[src/rtl/mips_ctrl_pkg.sv]
// Shared control definitions for the multicycle MIPS-subset core:
// FSM state enum, opcode/funct encodings and ALU operation codes.
package mips_ctrl_pkg;

  typedef enum logic [3:0] {
    FETCH,
    DECODE,
    MEMADR,
    MEMRD,
    MEMWB,
    MEMWR,
    RTYPEEX,
    RTYPEWB,
    BEQEX,
    ADDIEX,
    ADDIWB,
    JEX,
    ILLEGAL
  } state_t;

  localparam logic [5:0] OP_RTYPE = 6'b000000;
  localparam logic [5:0] OP_LW    = 6'b100011;
  localparam logic [5:0] OP_SW    = 6'b101011;
  localparam logic [5:0] OP_BEQ   = 6'b000100;
  localparam logic [5:0] OP_ADDI  = 6'b001000;
  localparam logic [5:0] OP_J     = 6'b000010;

  localparam logic [5:0] FN_ADD = 6'b100000;
  localparam logic [5:0] FN_SUB = 6'b100010;
  localparam logic [5:0] FN_AND = 6'b100100;
  localparam logic [5:0] FN_OR  = 6'b100101;
  localparam logic [5:0] FN_SLT = 6'b101010;
  localparam logic [5:0] FN_NOR = 6'b100111;

  localparam logic [3:0] ALU_AND = 4'b0000;
  localparam logic [3:0] ALU_OR  = 4'b0001;
  localparam logic [3:0] ALU_ADD = 4'b0010;
  localparam logic [3:0] ALU_SUB = 4'b0110;
  localparam logic [3:0] ALU_SLT = 4'b0111;
  localparam logic [3:0] ALU_NOR = 4'b1100;

endpackage

[src/rtl/alu_funct_decode.sv]
// R-type funct decoder: maps Funct[5:0] to an ALU code.
// Ports: funct in; legal=1 for supported funct, code=ALU op (ADD if not).
module alu_funct_decode
  import mips_ctrl_pkg::*;
(
  input  logic [5:0] funct,
  output logic       legal,
  output logic [3:0] code
);

  always_comb begin
    legal = 1'b1;
    code  = ALU_ADD;
    unique case (funct)
      FN_ADD:  code = ALU_ADD;
      FN_SUB:  code = ALU_SUB;
      FN_AND:  code = ALU_AND;
      FN_OR:   code = ALU_OR;
      FN_SLT:  code = ALU_SLT;
      FN_NOR:  code = ALU_NOR;
      default: legal = 1'b0;
    endcase
  end

endmodule

[src/rtl/multicycle_controller.sv]
// Multicycle MIPS-subset control FSM with retired-instruction counter.
// Ports: Clk/Rst(sync high), Opcode/Funct/Zero in; datapath selects,
// enables, ALUControl, Illegal pulse and InstrCount out.
module multicycle_controller
  import mips_ctrl_pkg::*;
#(
  parameter int COUNT_WIDTH = 32
) (
  input  logic                   Clk,
  input  logic                   Rst,
  input  logic [5:0]             Opcode,
  input  logic [5:0]             Funct,
  input  logic                   Zero,
  output logic [3:0]             ALUControl,
  output logic                   ALUSrcA,
  output logic [1:0]             ALUSrcB,
  output logic [1:0]             PCSrc,
  output logic                   PCWrite,
  output logic                   IorD,
  output logic                   MemWrite,
  output logic                   IRWrite,
  output logic                   RegDst,
  output logic                   MemtoReg,
  output logic                   RegWrite,
  output logic                   Illegal,
  output logic [COUNT_WIDTH-1:0] InstrCount
);

  state_t     state;
  state_t     next;
  logic [3:0] functreg;
  logic [3:0] fcode;
  logic       flegal;
  logic       retire;

  alu_funct_decode u_fdec (
    .funct (Funct),
    .legal (flegal),
    .code  (fcode)
  );

  always_ff @(posedge Clk) begin
    if (Rst) state <= FETCH;
    else     state <= next;
  end

  // Funct is only trusted in DECODE; hold its code for RTYPEEX.
  always_ff @(posedge Clk) begin
    if (Rst)                  functreg <= ALU_ADD;
    else if (state == DECODE) functreg <= fcode;
  end

  always_comb begin
    retire = 1'b0;
    unique case (state)
      MEMWB, MEMWR, RTYPEWB,
      BEQEX, ADDIWB, JEX: retire = 1'b1;
      default:            retire = 1'b0;
    endcase
  end

  always_ff @(posedge Clk) begin
    if (Rst)         InstrCount <= '0;
    else if (retire) InstrCount <= InstrCount + COUNT_WIDTH'(1);
  end

  always_comb begin
    next = FETCH;
    unique case (state)
      FETCH:  next = DECODE;
      DECODE: begin
        unique case (Opcode)
          OP_RTYPE: next = flegal ? RTYPEEX : ILLEGAL;
          OP_LW,
          OP_SW:    next = MEMADR;
          OP_BEQ:   next = BEQEX;
          OP_ADDI:  next = ADDIEX;
          OP_J:     next = JEX;
          default:  next = ILLEGAL;
        endcase
      end
      MEMADR:  next = (Opcode == OP_LW) ? MEMRD : MEMWR;
      MEMRD:   next = MEMWB;
      RTYPEEX: next = RTYPEWB;
      ADDIEX:  next = ADDIWB;
      default: next = FETCH;
    endcase
  end

  always_comb begin
    ALUControl = ALU_ADD;
    ALUSrcA    = 1'b0;
    ALUSrcB    = 2'b00;
    PCSrc      = 2'b00;
    PCWrite    = 1'b0;
    IorD       = 1'b0;
    MemWrite   = 1'b0;
    IRWrite    = 1'b0;
    RegDst     = 1'b0;
    MemtoReg   = 1'b0;
    RegWrite   = 1'b0;
    Illegal    = 1'b0;
    unique case (state)
      FETCH: begin
        IRWrite = 1'b1;
        PCWrite = 1'b1;
        ALUSrcB = 2'b01;
      end
      DECODE: ALUSrcB = 2'b11;
      MEMADR, ADDIEX: begin
        ALUSrcA = 1'b1;
        ALUSrcB = 2'b10;
      end
      MEMRD: IorD = 1'b1;
      MEMWB: begin
        MemtoReg = 1'b1;
        RegWrite = 1'b1;
      end
      MEMWR: begin
        IorD     = 1'b1;
        MemWrite = 1'b1;
      end
      RTYPEEX: begin
        ALUSrcA    = 1'b1;
        ALUControl = functreg;
      end
      RTYPEWB: begin
        RegDst   = 1'b1;
        RegWrite = 1'b1;
      end
      BEQEX: begin
        ALUSrcA    = 1'b1;
        ALUControl = ALU_SUB;
        PCSrc      = 2'b01;
        PCWrite    = Zero;
      end
      ADDIWB:  RegWrite = 1'b1;
      JEX: begin
        PCSrc   = 2'b10;
        PCWrite = 1'b1;
      end
      ILLEGAL: Illegal = 1'b1;
      default: ;
    endcase
  end

endmodule

[config.mk]
export PLATFORM = asap7
export DESIGN_NAME = multicycle_controller
export DESIGN_NICKNAME = d
export VERILOG_FILES = /design/src/rtl/mips_ctrl_pkg.sv /design/src/rtl/alu_funct_decode.sv /design/src/rtl/multicycle_controller.sv
export SDC_FILE = /design/constraint.sdc
export NUM_CORES = 1
export LEC_CHECK = 0
export BUFFER_PORTS_ARGS = -buffer_cell BUFx2_ASAP7_75t_R
export CAP_MARGIN = 40
export CORE_MARGIN = 1
export CORE_UTILIZATION = 55
export CORNER = WC
export CTS_CLUSTER_SIZE = 8
export DETAILED_ROUTE_END_ITERATION = 12
export PLACE_DENSITY = 0.81
export SLEW_MARGIN = 20
export SYNTH_ARGS = -nofsm -noshare
export SYNTH_HDL_FRONTEND = slang
export SYNTH_HIERARCHICAL = 1
export SYNTH_MINIMUM_KEEP_SIZE = 0
export SYNTH_SLANG_ARGS = --single-unit
[constraint.sdc]
# times in ps, capacitances in fF
create_clock -name Clk -period 561 [get_ports Clk]
set_input_delay 56.1 -clock Clk [delete_from_list [all_inputs] [get_ports Clk]]
set_output_delay 56.1 -clock Clk [all_outputs]
set_load 2 [all_outputs]
==> out/results.tsv, run 1 <==
metric	value	unit
status	finished, final reports clean	
Worst Hold End	functreg[1]$_SDFFE_PP1P_	
syn_area_per_cell	0.119	µm²
Worst setup SP type	flip-flop	
vias in the first global route	3067	
WP data required	621	ps
vias	3246	
# fillers	395	
Ports	64	
Max Slew Vio Count	0	
Worst Setup End Kind	flip-flop	
H-tree depth	2	
DR WL/cell	1.76	µm
CTS tree	built	
r2r endpoint	InstrCount[19]$_SDFFE_PP0P_	
Post-Syn Area	41.1	µm²
Core Rows	31	
hold crit path type	input port to flip-flop	
Die ar.	113	µm²
Worst Path Max Fanout	7	
Peak VDD IR	1.21	mV
Pleak	622	nW
yosys warns	33	
Initial Util	57.2	%
hold-fix buffers at CTS	0	
fin area	46.8	µm²
number of library cell types mapped by synthesis	35	
r2r startpoint	InstrCount[10]$_SDFFE_PP0P_	
area occupied by multi-input gates	24.6	µm²
Via density	7.00	
post-CTS setup buffers	0	
clock root cell	BUFx2	
worst slew pin tran	168	ps
reg-to-reg setup timing slack	79	ps
Die W	10.6	µm
# Max-Cap Violations	0	
dpl hpwl	636	µm
CP arrival	542	ps
hold slack final	5.77	ps
final hold vios	0	
min-delay src	Rst	
worst-skew pair later-pin latency	81	ps
Final Cycle Share	85.9	%
Die Y	10.6	µm
global route overflow	0	
cells after synthesis	346	
Reg2Reg Depth	5	
Seq cells post-synth	40	
Max-slew headroom	47.4	%
First-pass DRT Iterations	3	
Pwr Total	0.000184	W
layout net count	416	
GRT Resource Usage Total	8.91	%
TritonCTS Buffers	5	
CP Class	flip-flop to flip-flop	
final setup fails	0	
Power Dens Cells	3930	nW/µm²
Longest Clk Path Bufs	2	
clk sinks	40	
ratio of cells with drive above 1 in the final layout	43.8	%
initial DRC count	75	
first-pass GRT wire length	1320	µm
Core Footprint	71.9	µm²
Seq/Total Area, Yosys	28.4	%
min cycle time layout	482	ps
antenna fix cells	0	
register area	11.7	µm²
Post-CTS Resized	0	
area grow syn2layout	14.0	%
Post-Route Setup TNS	0	ps
Final Wtd Congestion	0.559	
largest net degree at the start of global routing	31	
hold path depth	2	
Syn Nets	361	
DRC	0	
Setup Skew	8.08	ps
Port Buffers	63	
fmax	2.08	GHz
placed cell area	46.1	µm²
clock slew at reported path FFs	59	ps
Routed WL	817	µm
Antenna Violating Nets Remaining	0	
RSZ-0062 raised after global routing	false	
-- through the flow --
step / worst slack, ps / util [%] / instances
2_1_floorplan: 97.6 / - / 346
6_report: 79.4 / 65.1 / 464
3_5_place_dp: 93.8 / 64.1 / 456
3_3_place_gp: 98.4 / 63.8 / 454
5_1_grt: 68.6 / 65.1 / 464
4_1_cts: 81.9 / 65.1 / 464
-- cell usage in the layout, fill, tap and decap left out, types with 3 or more instances in the layout --
master	netlist	routed
AND2x2	11	11
AND3x1	31	31
AND4x1	13	13
AND5x1	3	3
AO21x1	18	18
AO31x2	6	6
AOI21x1	3	3
BUFx2	18	77
DFFHQNx1	40	40
INVx1	52	52
INVx2	3	3
NAND2x1	7	7
NOR2x1	15	15
NOR3x1	4	4
OA211x2	9	9
OA21x2	25	25
OA31x2	10	10
OAI21x1	4	4
OR2x2	13	13
OR3x1	16	16
OR4x1	13	13
OR4x2	7	7
OR5x1	5	5
XNOR2x2	3	3
-- cell families (layout without fill, tap and decap cells) --
kind of cell / count (synthesis) / in the layout / synth area share, %
xor+xnor: 4 / 4 / 1.56
compound gates: 78 / 78 / 24.8
flops: 40 / 40 / 28.4
simple gates: 143 / 143 / 33.6
buf+inv: 81 / 137 / 11.6
-- area by class of cell --
type                       count  area share (%)
clock buffer                   7            1.37
clock inverter                 1           0.156
tap                           62            3.86
multi-input combinational    225            52.6
timing repair buffer          74            11.8
inverter                      55            5.23
sequential                    40            24.9
-- power by group --
group | total (W) | switching, W | internal [W]
clock | 0.0000368 | 0.0000218 | 0.0000150
sequential | 0.0000790 | 0.00000339 | 0.0000755
combinational | 0.0000679 | 0.0000352 | 0.0000322
total | 0.000184 | 0.0000604 | 0.000123
-- cell usage after synthesis, drive strengths merged --
master	count	share of area [%]
NAND2	7	1.5
OA21	25	6.2
BUF	26	5.6
NAND3	1	0.39
NOR3	4	1.6
OR5	6	1.7
OA211	9	2.6
AO221	1	0.35
AND5	3	0.85
OR4	20	5.2
NOR2	15	3.2
OR3	16	3.4
XNOR2	3	1.2
AND3	32	6.9
XOR2	1	0.39
OAI21	4	1.1
AO211	2	1.1
AOI21	3	0.85
AND4	15	3.8
INV	55	6.0
AO21	18	3.8
DFFHQN	40	28
AO31	6	3.4
AND2	11	2.3
OR2	13	2.8
OA31	10	5.3
-- how the worst max path moves through the flow --
stage	to	start	slack, ps	cells past startpoint
global placement	InstrCount[19]$_SDFFE_PP0P_	InstrCount[10]$_SDFFE_PP0P_	98	5
finish	InstrCount[19]$_SDFFE_PP0P_	InstrCount[10]$_SDFFE_PP0P_	79	5
floorplan	InstrCount[31]$_SDFFE_PP0P_	InstrCount[18]$_SDFFE_PP0P_	98	6
detailed placement	InstrCount[19]$_SDFFE_PP0P_	InstrCount[10]$_SDFFE_PP0P_	94	5
CTS	InstrCount[19]$_SDFFE_PP0P_	InstrCount[10]$_SDFFE_PP0P_	82	5
global route	InstrCount[19]$_SDFFE_PP0P_	InstrCount[10]$_SDFFE_PP0P_	69	5
-- flip-flops by register name, summed over array words and instances (netlist names) --
| name | count |
|---|---|
| functreg | 4 |
| InstrCount | 32 |
| state | 4 |
-- layer usage --
layer / routed length [µm] / up-vias / track usage [%] / part of all wire (%)
M1: - / 1323 / - / -
M2: 291 / 1706 / 18.7 / 36
M3: 400 / 183 / 18.0 / 49
M4: 98 / 34 / 3.89 / 12
M5: 26 / 0 / 2.74 / 3.2
M6: 0 / 0 / 0 / 0
M7: 0 / - / 0 / 0
-- worst max-delay path, stage by stage, from the launching register on --
cell      delay (ps)
DFFHQNx1         113
OR4x2             92
OR4x1             90
NOR2x1            61
AND5x1            71
OA21x2            32
Note: power is estimated with default switching activity, not from simulation.
==> run 2: changes to the inputs <==
--- a/config.mk
+++ b/config.mk
@@ -12,10 +12,8 @@
 export CORNER = WC
 export CTS_CLUSTER_SIZE = 8
 export DETAILED_ROUTE_END_ITERATION = 12
-export PLACE_DENSITY = 0.81
+export PLACE_DENSITY = 0.82
 export SLEW_MARGIN = 20
 export SYNTH_ARGS = -nofsm -noshare
 export SYNTH_HDL_FRONTEND = slang
-export SYNTH_HIERARCHICAL = 1
-export SYNTH_MINIMUM_KEEP_SIZE = 0
 export SYNTH_SLANG_ARGS = --single-unit
==> run 2 against run 1 <==
Net effect:
- sequential share of layout area rose by 3.4 points
- clock skew rose by 0.48 ps
- global-route usage fell by 0.68 points
- flip-flop and latch count did not move
- non-clock buffer count fell by 5
- via count fell by 14%
- core utilization rose by 0.72 points
- clock-buffer cell count did not move
- sequential power fell by 11%
- routed wire length fell by 19%
- cell count fell by 10%
- register-to-register slack got worse by 37 ps
- critical path type unchanged
==> out/results.tsv, run 2 <==
metric	value	unit
critical path cell sequence	OR3x2 -> OR2x2 -> OR5x1 -> OR3x1 -> XNOR2x2 -> AND2x2	
Post-Route Setup TNS	0	ps
r2r endpoint	InstrCount[21]$_SDFFE_PP0P_	
Max-slew headroom	49.3	%
Post-Syn Area	35.6	µm²
register with the most flip-flops	InstrCount	
Die Y	10.0	µm
# Max-Cap Violations	0	
most frequent cell after synthesis	INVx1	
initial DRC count	59	
Seq/Total Area, Yosys	32.7	%
max reg flops	32	
largest registers	InstrCount: 32 flops, functreg: 4 flops, state: 4 flops	
clock root cell	BUFx2	
syn_area_per_cell	0.117	µm²
asr flop ratio synth	0	%
DRC	0	
largest net degree at the start of global routing	25	
Post-CTS Resized	0	
Worst Path Buf+Inv	0	
hold-fix buffers at CTS	0	
slowest CP cell	DFFHQNx1	
CP arrival	578	ps
Initial Util	56.9	%
area grow syn2layout	15.7	%
vias	2777	
commonest non-fill, non-tap cell in the layout	BUFx2	
Max Slew Vio Count	0	
Core Footprint	62.6	µm²
min cycle time layout	518	ps
Peak VDD IR	1.27	mV
Final Cycle Share	92.4	%
RSZ-0062 raised after global routing	false	
Port Buffers	63	
Worst setup SP type	flip-flop	
Crit path max-delay family	simple AND/OR/NAND/NOR gates	
min-delay src	Rst	
GRT Resource Usage Total	8.23	%
DR WL/cell	1.59	µm
# fillers	357	
ratio of cells with drive above 1 in the final layout	38.5	%
fmax	1.93	GHz
clock slew at reported path FFs	53	ps
final setup fails	0	
Syn Nets	319	
vias in the first global route	2563	
cells after synthesis	304	
Ports	64	
CP max stage delay	107	ps
Seq cells post-synth	40	
First-pass DRT Iterations	3	
layout net count	373	
Power Dens Cells	3250	nW/µm²
post-CTS setup buffers	0	
Routed WL	662	µm
H-tree depth	2	
Setup Skew	8.55	ps
Core Rows	29	
most frequent cells in the layout	BUFx2 (75), INVx1 (47), DFFHQNx1 (40)	
antenna fix cells	0	
Longest Clk Path Bufs	2	
Worst Setup End Kind	flip-flop	
worst slew pin tran	162	ps
number of library cell types mapped by synthesis	27	
Post-synth top cells	INVx1 (47), DFFHQNx1 (40), OR3x1 (30), AND3x1 (23)	
hold path depth	2	
Worst Hold End	InstrCount[29]$_SDFFE_PP0P_	
yosys warns	1	
CTS tree	built	
final hold vios	0	
first-pass GRT wire length	1100	µm
worst-skew pair later-pin latency	78	ps
Die W	10.0	µm
hold crit path type	input port to flip-flop	
WP data required	620	ps
leading area contributor after synthesis	DFFHQNx1	
Synth top area share	32.7	%
Reg2Reg Depth	6	
Synth area leaders	DFFHQNx1 (33%), OR3x1 (7.4%), OAI21x1 (5.9%), INVx1 (5.8%), AND3x1 (5.6%)	
Main synth FF type	DFFHQNx1	
clk sinks	40	
Die ar.	101	µm²
Antenna Violating Nets Remaining	0	
TritonCTS Buffers	5	
r2r startpoint	InstrCount[10]$_SDFFE_PP0P_	
global route overflow	0	
dpl hpwl	538	µm
Worst Path Max Fanout	12	
Pleak	561	nW
status	finished, final reports clean	
Final Wtd Congestion	0.556	
Via density	6.68	
reg-to-reg setup timing slack	43	ps
Core Util, Final	65.8	%
CP Class	flip-flop to flip-flop	
-- run 2: cell families after synthesis --
| kind of cell | share of synthesized area, % |
|---|---|
| and+or+nand+nor | 33.4 |
| AOI/OAI and AO/OA | 18.6 |
| buffers and inverters | 10.8 |
| xor gates and xnor gates | 4.50 |
| DFF | 32.7 |
-- run 2: final cells by class --
| class | instances | area (µm²) | share of cell area [%] |
|---|---|---|---|
| Inverter | 47 | 2.06 | 4.99 |
| Timing Repair Buffer | 69 | 5.03 | 12.2 |
| Multi-Input combinational cell | 195 | 20.1 | 48.8 |
| Sequential cell | 40 | 11.7 | 28.3 |
| Tap cell | 58 | 1.69 | 4.10 |
| Clock buffer | 7 | 0.642 | 1.56 |
-- run 2: worst reg2reg max path, stage delays in order, from the launching register on --
cell and delay (ps):
DFFHQNx1 107, OR3x2 74, OR2x2 57, OR5x1 70, OR3x1 100, XNOR2x2 64
AND2x2 29
-- run 2: metal layers --
metal | up-vias | wire [µm] | GRT usage, % | share of wire (%)
M1 | 1133 | - | - | -
M2 | 1443 | 260 | 18.8 | 39
M3 | 160 | 308 | 15.9 | 47
M4 | 41 | 64 | 2.73 | 9.7
M5 | 0 | 28 | 2.60 | 4.2
M6 | 0 | 0 | 0 | 0
M7 | - | 0 | 0 | 0
-- run 2: worst max path at each step --
stage / start / end / slack [ps] / cells after the start
6_report: InstrCount[10]$_SDFFE_PP0P_ / InstrCount[21]$_SDFFE_PP0P_ / 43 / 6
5_1_grt: InstrCount[11]$_SDFFE_PP0P_ / InstrCount[21]$_SDFFE_PP0P_ / 30 / 6
4_1_cts: InstrCount[11]$_SDFFE_PP0P_ / InstrCount[21]$_SDFFE_PP0P_ / 45 / 6
3_5_place_dp: InstrCount[11]$_SDFFE_PP0P_ / InstrCount[21]$_SDFFE_PP0P_ / 53 / 6
3_3_place_gp: InstrCount[11]$_SDFFE_PP0P_ / InstrCount[21]$_SDFFE_PP0P_ / 62 / 6
2_1_floorplan: InstrCount[11]$_SDFFE_PP0P_ / InstrCount[23]$_SDFFE_PP0P_ / 72 / 8
-- run 2: stage by stage --
stage	instances	worst slack, ps	total power [W]	hold WS, ps	cell area (µm²)
finish	416	42.6	0.000134	8.87	41.2
floorplan	304	72.3	0.0000956	80.6	35.6
CTS	416	44.8	0.000134	8.98	41.2
global route	416	29.8	0.000138	7.30	41.2
global placement	409	62.3	0.000102	83.6	40.6
detailed placement	409	53.2	0.000103	86.9	40.6
-- run 2: report_power, final --
group / leakage, nW / total (W) / switching, W / internal, W
Sequential: 102 / 0.0000703 / 0.00000132 / 0.0000689
Combinational: 449 / 0.0000293 / 0.0000154 / 0.0000135
Clock: 9.90 / 0.0000344 / 0.0000200 / 0.0000143
Total: 561 / 0.000134 / 0.0000367 / 0.0000967
==> run 3: changes to the inputs <==
--- a/config.mk
+++ b/config.mk
@@ -5,6 +5,7 @@
 export SDC_FILE = /design/constraint.sdc
 export NUM_CORES = 1
 export LEC_CHECK = 0
+export ABC_AREA = 1
 export BUFFER_PORTS_ARGS = -buffer_cell BUFx2_ASAP7_75t_R
 export CAP_MARGIN = 40
 export CORE_MARGIN = 1
@@ -12,7 +13,7 @@
 export CORNER = WC
 export CTS_CLUSTER_SIZE = 8
 export DETAILED_ROUTE_END_ITERATION = 12
-export PLACE_DENSITY = 0.82
+export PLACE_DENSITY = 0.81
 export SLEW_MARGIN = 20
 export SYNTH_ARGS = -nofsm -noshare
 export SYNTH_HDL_FRONTEND = slang
==> run 3 against run 2 <==
Net effect:
- total power is 40% higher
- flip-flop and latch count stayed put
- via count is 5.6% higher
- final area is 11% higher
==> out/results.tsv, run 3 <==
metric	value	unit
r2r endpoint	InstrCount[11]$_SDFFE_PP0P_	
largest registers	InstrCount: 32 flops, functreg: 4 flops, state: 4 flops	
Initial Util	57.9	%
final setup fails	0	
most frequent cells in the layout	BUFx2 (72), INVx1 (64), DFFHQNx1 (40)	
Via density	6.25	
area grow syn2layout	16.3	%
GRT Resource Usage Total	8.59	%
Core Footprint	67.8	µm²
TritonCTS Buffers	5	
Final Wtd Congestion	0.565	
Post-Syn Area	39.3	µm²
Critical Path Source	state[1]$_SDFF_PP0_	
# fillers	409	
CTS tree	built	
min cycle time layout	530	ps
Die ar.	109	µm²
Power Dens Cells	4110	nW/µm²
first-pass GRT wire length	1260	µm
CP arrival	474	ps
CP Capture Point	ALUSrcA	
Worst setup SP type	flip-flop	
Longest Clk Path Bufs	2	
Peak VDD IR	1.24	mV
Max-slew headroom	51.6	%
Synth area leaders	DFFHQNx1 (30%), NOR2x1 (8.0%), INVx1 (7.2%), AND3x1 (6.2%), AOI21x1 (6.2%)	
commonest non-fill, non-tap cell in the layout	BUFx2	
dpl hpwl	612	µm
ratio of cells with drive above 1 in the final layout	33.0	%
grt peak-use layer	M2	
Worst Path Max Fanout	5	
cells after synthesis	344	
H-tree depth	2	
clock slew at reported path FFs	57	ps
Post-Route Setup TNS	0	ps
DRC	0	
max reg flops	32	
leading area contributor after synthesis	DFFHQNx1	
status	finished, final reports clean	
Post-synth top cells	INVx1 (65), DFFHQNx1 (40), NOR2x1 (36), AND3x1 (28), NAND2x1 (27)	
Port Buffers	63	
Core Rows	30	
Die W	10.4	µm
clk sinks	40	
global route overflow	0	
number of library cell types mapped by synthesis	33	
Die Y	10.4	µm
M2 Use GR	18.7	%
Antenna Violating Nets Remaining	0	
WP data required	505	ps
global-route M3 utilization	17.0	%
RSZ-0062 raised after global routing	false	
Ports	64	
First-pass DRT Iterations	3	
antenna fix cells	0	
syn_area_per_cell	0.114	µm²
layout net count	423	
Core Util, Final	67.4	%
Setup Skew	8.56	ps
Main synth FF type	DFFHQNx1	
largest net degree at the start of global routing	20	
post-CTS setup buffers	0	
vias	2932	
Pleak	584	nW
reg-to-reg setup timing slack	61	ps
Syn Nets	359	
Routed WL	732	µm
# Max-Cap Violations	0	
Synth top area share	29.7	%
Reg2Reg Depth	9	
clock root cell	BUFx2	
CP Class	flip-flop to primary output	
DR WL/cell	1.56	µm
hold crit path type	input port to flip-flop	
Seq cells post-synth	40	
final hold vios	0	
Max Slew Vio Count	0	
yosys warns	1	
fmax	1.89	GHz
vias in the first global route	2877	
worst slew pin tran	155	ps
asr flop ratio synth	0	%
Post-CTS Resized	0	
Seq/Total Area, Yosys	29.7	%
most frequent cell after synthesis	INVx1	
worst-skew pair later-pin latency	80	ps
initial DRC count	22	
Worst Setup End Kind	primary output	
Final Cycle Share	94.4	%
hold-fix buffers at CTS	0	
r2r startpoint	state[3]$_SDFF_PP0_	
register with the most flip-flops	InstrCount	
M4 usage	2.61	%
==> run 3: changes by cell type after synthesis, moves of 11 or more <==
cell,change
NOR2x1,+30
OR3x1,-25
INVx1,+18
AOI21x1,+15
BUFx2,-13
NAND2x1,+13
OR2x2,-13
OR4x1,-11
==> run 3: final cells by class <==
class / count / area [µm²] / area share (%)
multi-input cells: 223 / 23.5 / 51.4
flip-flops and latches: 40 / 11.7 / 25.5
repair buffers: 65 / 4.74 / 10.4
inverters: 73 / 3.44 / 7.53
well taps: 60 / 1.75 / 3.83
clock buffers: 8 / 0.627 / 1.37
==> run 3: stage by stage <==
stage	total power [W]	hold WS, ps	cell area, µm²	setup slack (ps)	instances
after global routing	0.000195	34.7	45.7	15.7	469
after floorplan	0.000142	82.3	39.3	123	344
final	0.000188	35.7	45.7	31.4	469
after CTS	0.000188	35.3	45.7	33.7	469
after global placement	0.000157	85.3	45.0	83.1	461
after detailed placement	0.000158	85.9	45.1	74.3	461
==> run 3: worst min-delay path by stage <==
stage,start,end,cells past startpoint
2_1_floorplan,InstrCount[16]$_SDFFE_PP0P_,InstrCount[16]$_SDFFE_PP0P_,1
3_3_place_gp,InstrCount[16]$_SDFFE_PP0P_,InstrCount[16]$_SDFFE_PP0P_,1
3_5_place_dp,InstrCount[16]$_SDFFE_PP0P_,InstrCount[16]$_SDFFE_PP0P_,1
4_1_cts,Funct[1],functreg[3]$_SDFFE_PP0P_,4
5_1_grt,Funct[1],functreg[3]$_SDFFE_PP0P_,4
6_report,Funct[1],functreg[3]$_SDFFE_PP0P_,4
==> run 3: metal layers <==
| metal | wire length [µm] | share of wire, % |
|---|---|---|
| M2 | 283 | 39 |
| M3 | 345 | 47 |
| M4 | 61 | 8.3 |
| M5 | 41 | 5.6 |
| M6 | 0 | 0 |
| M7 | 0 | 0 |
==> run 3: where the power goes <==
part | total (W) | switching (W) | leakage, nW | internal, W
clock | 0.0000331 | 0.0000208 | 8.49 | 0.0000123
sequential | 0.0000823 | 0.00000595 | 102 | 0.0000762
combinational | 0.0000725 | 0.0000438 | 473 | 0.0000282
==> run 3: kinds of logic (layout without fill, tap and decap cells) <==
| family | count (synthesis) | in the layout | synth area share [%] |
|---|---|---|---|
| buf+inv | 81 | 146 | 10.5 |
| xor+xnor | 1 | 1 | 0.408 |
| flops | 40 | 40 | 29.7 |
| compound gates | 68 | 68 | 19.8 |
| simple gates | 154 | 154 | 39.5 |
==> run 3: worst max-delay path: stages, from the launching register on <==
cell	delay (ps)
DFFHQNx1	127
NOR2x2	49
INVx3	24
NOR2x1	33
INVx1	30
AND2x2	40
INVx1	13
OR3x1	41
BUFx2	34
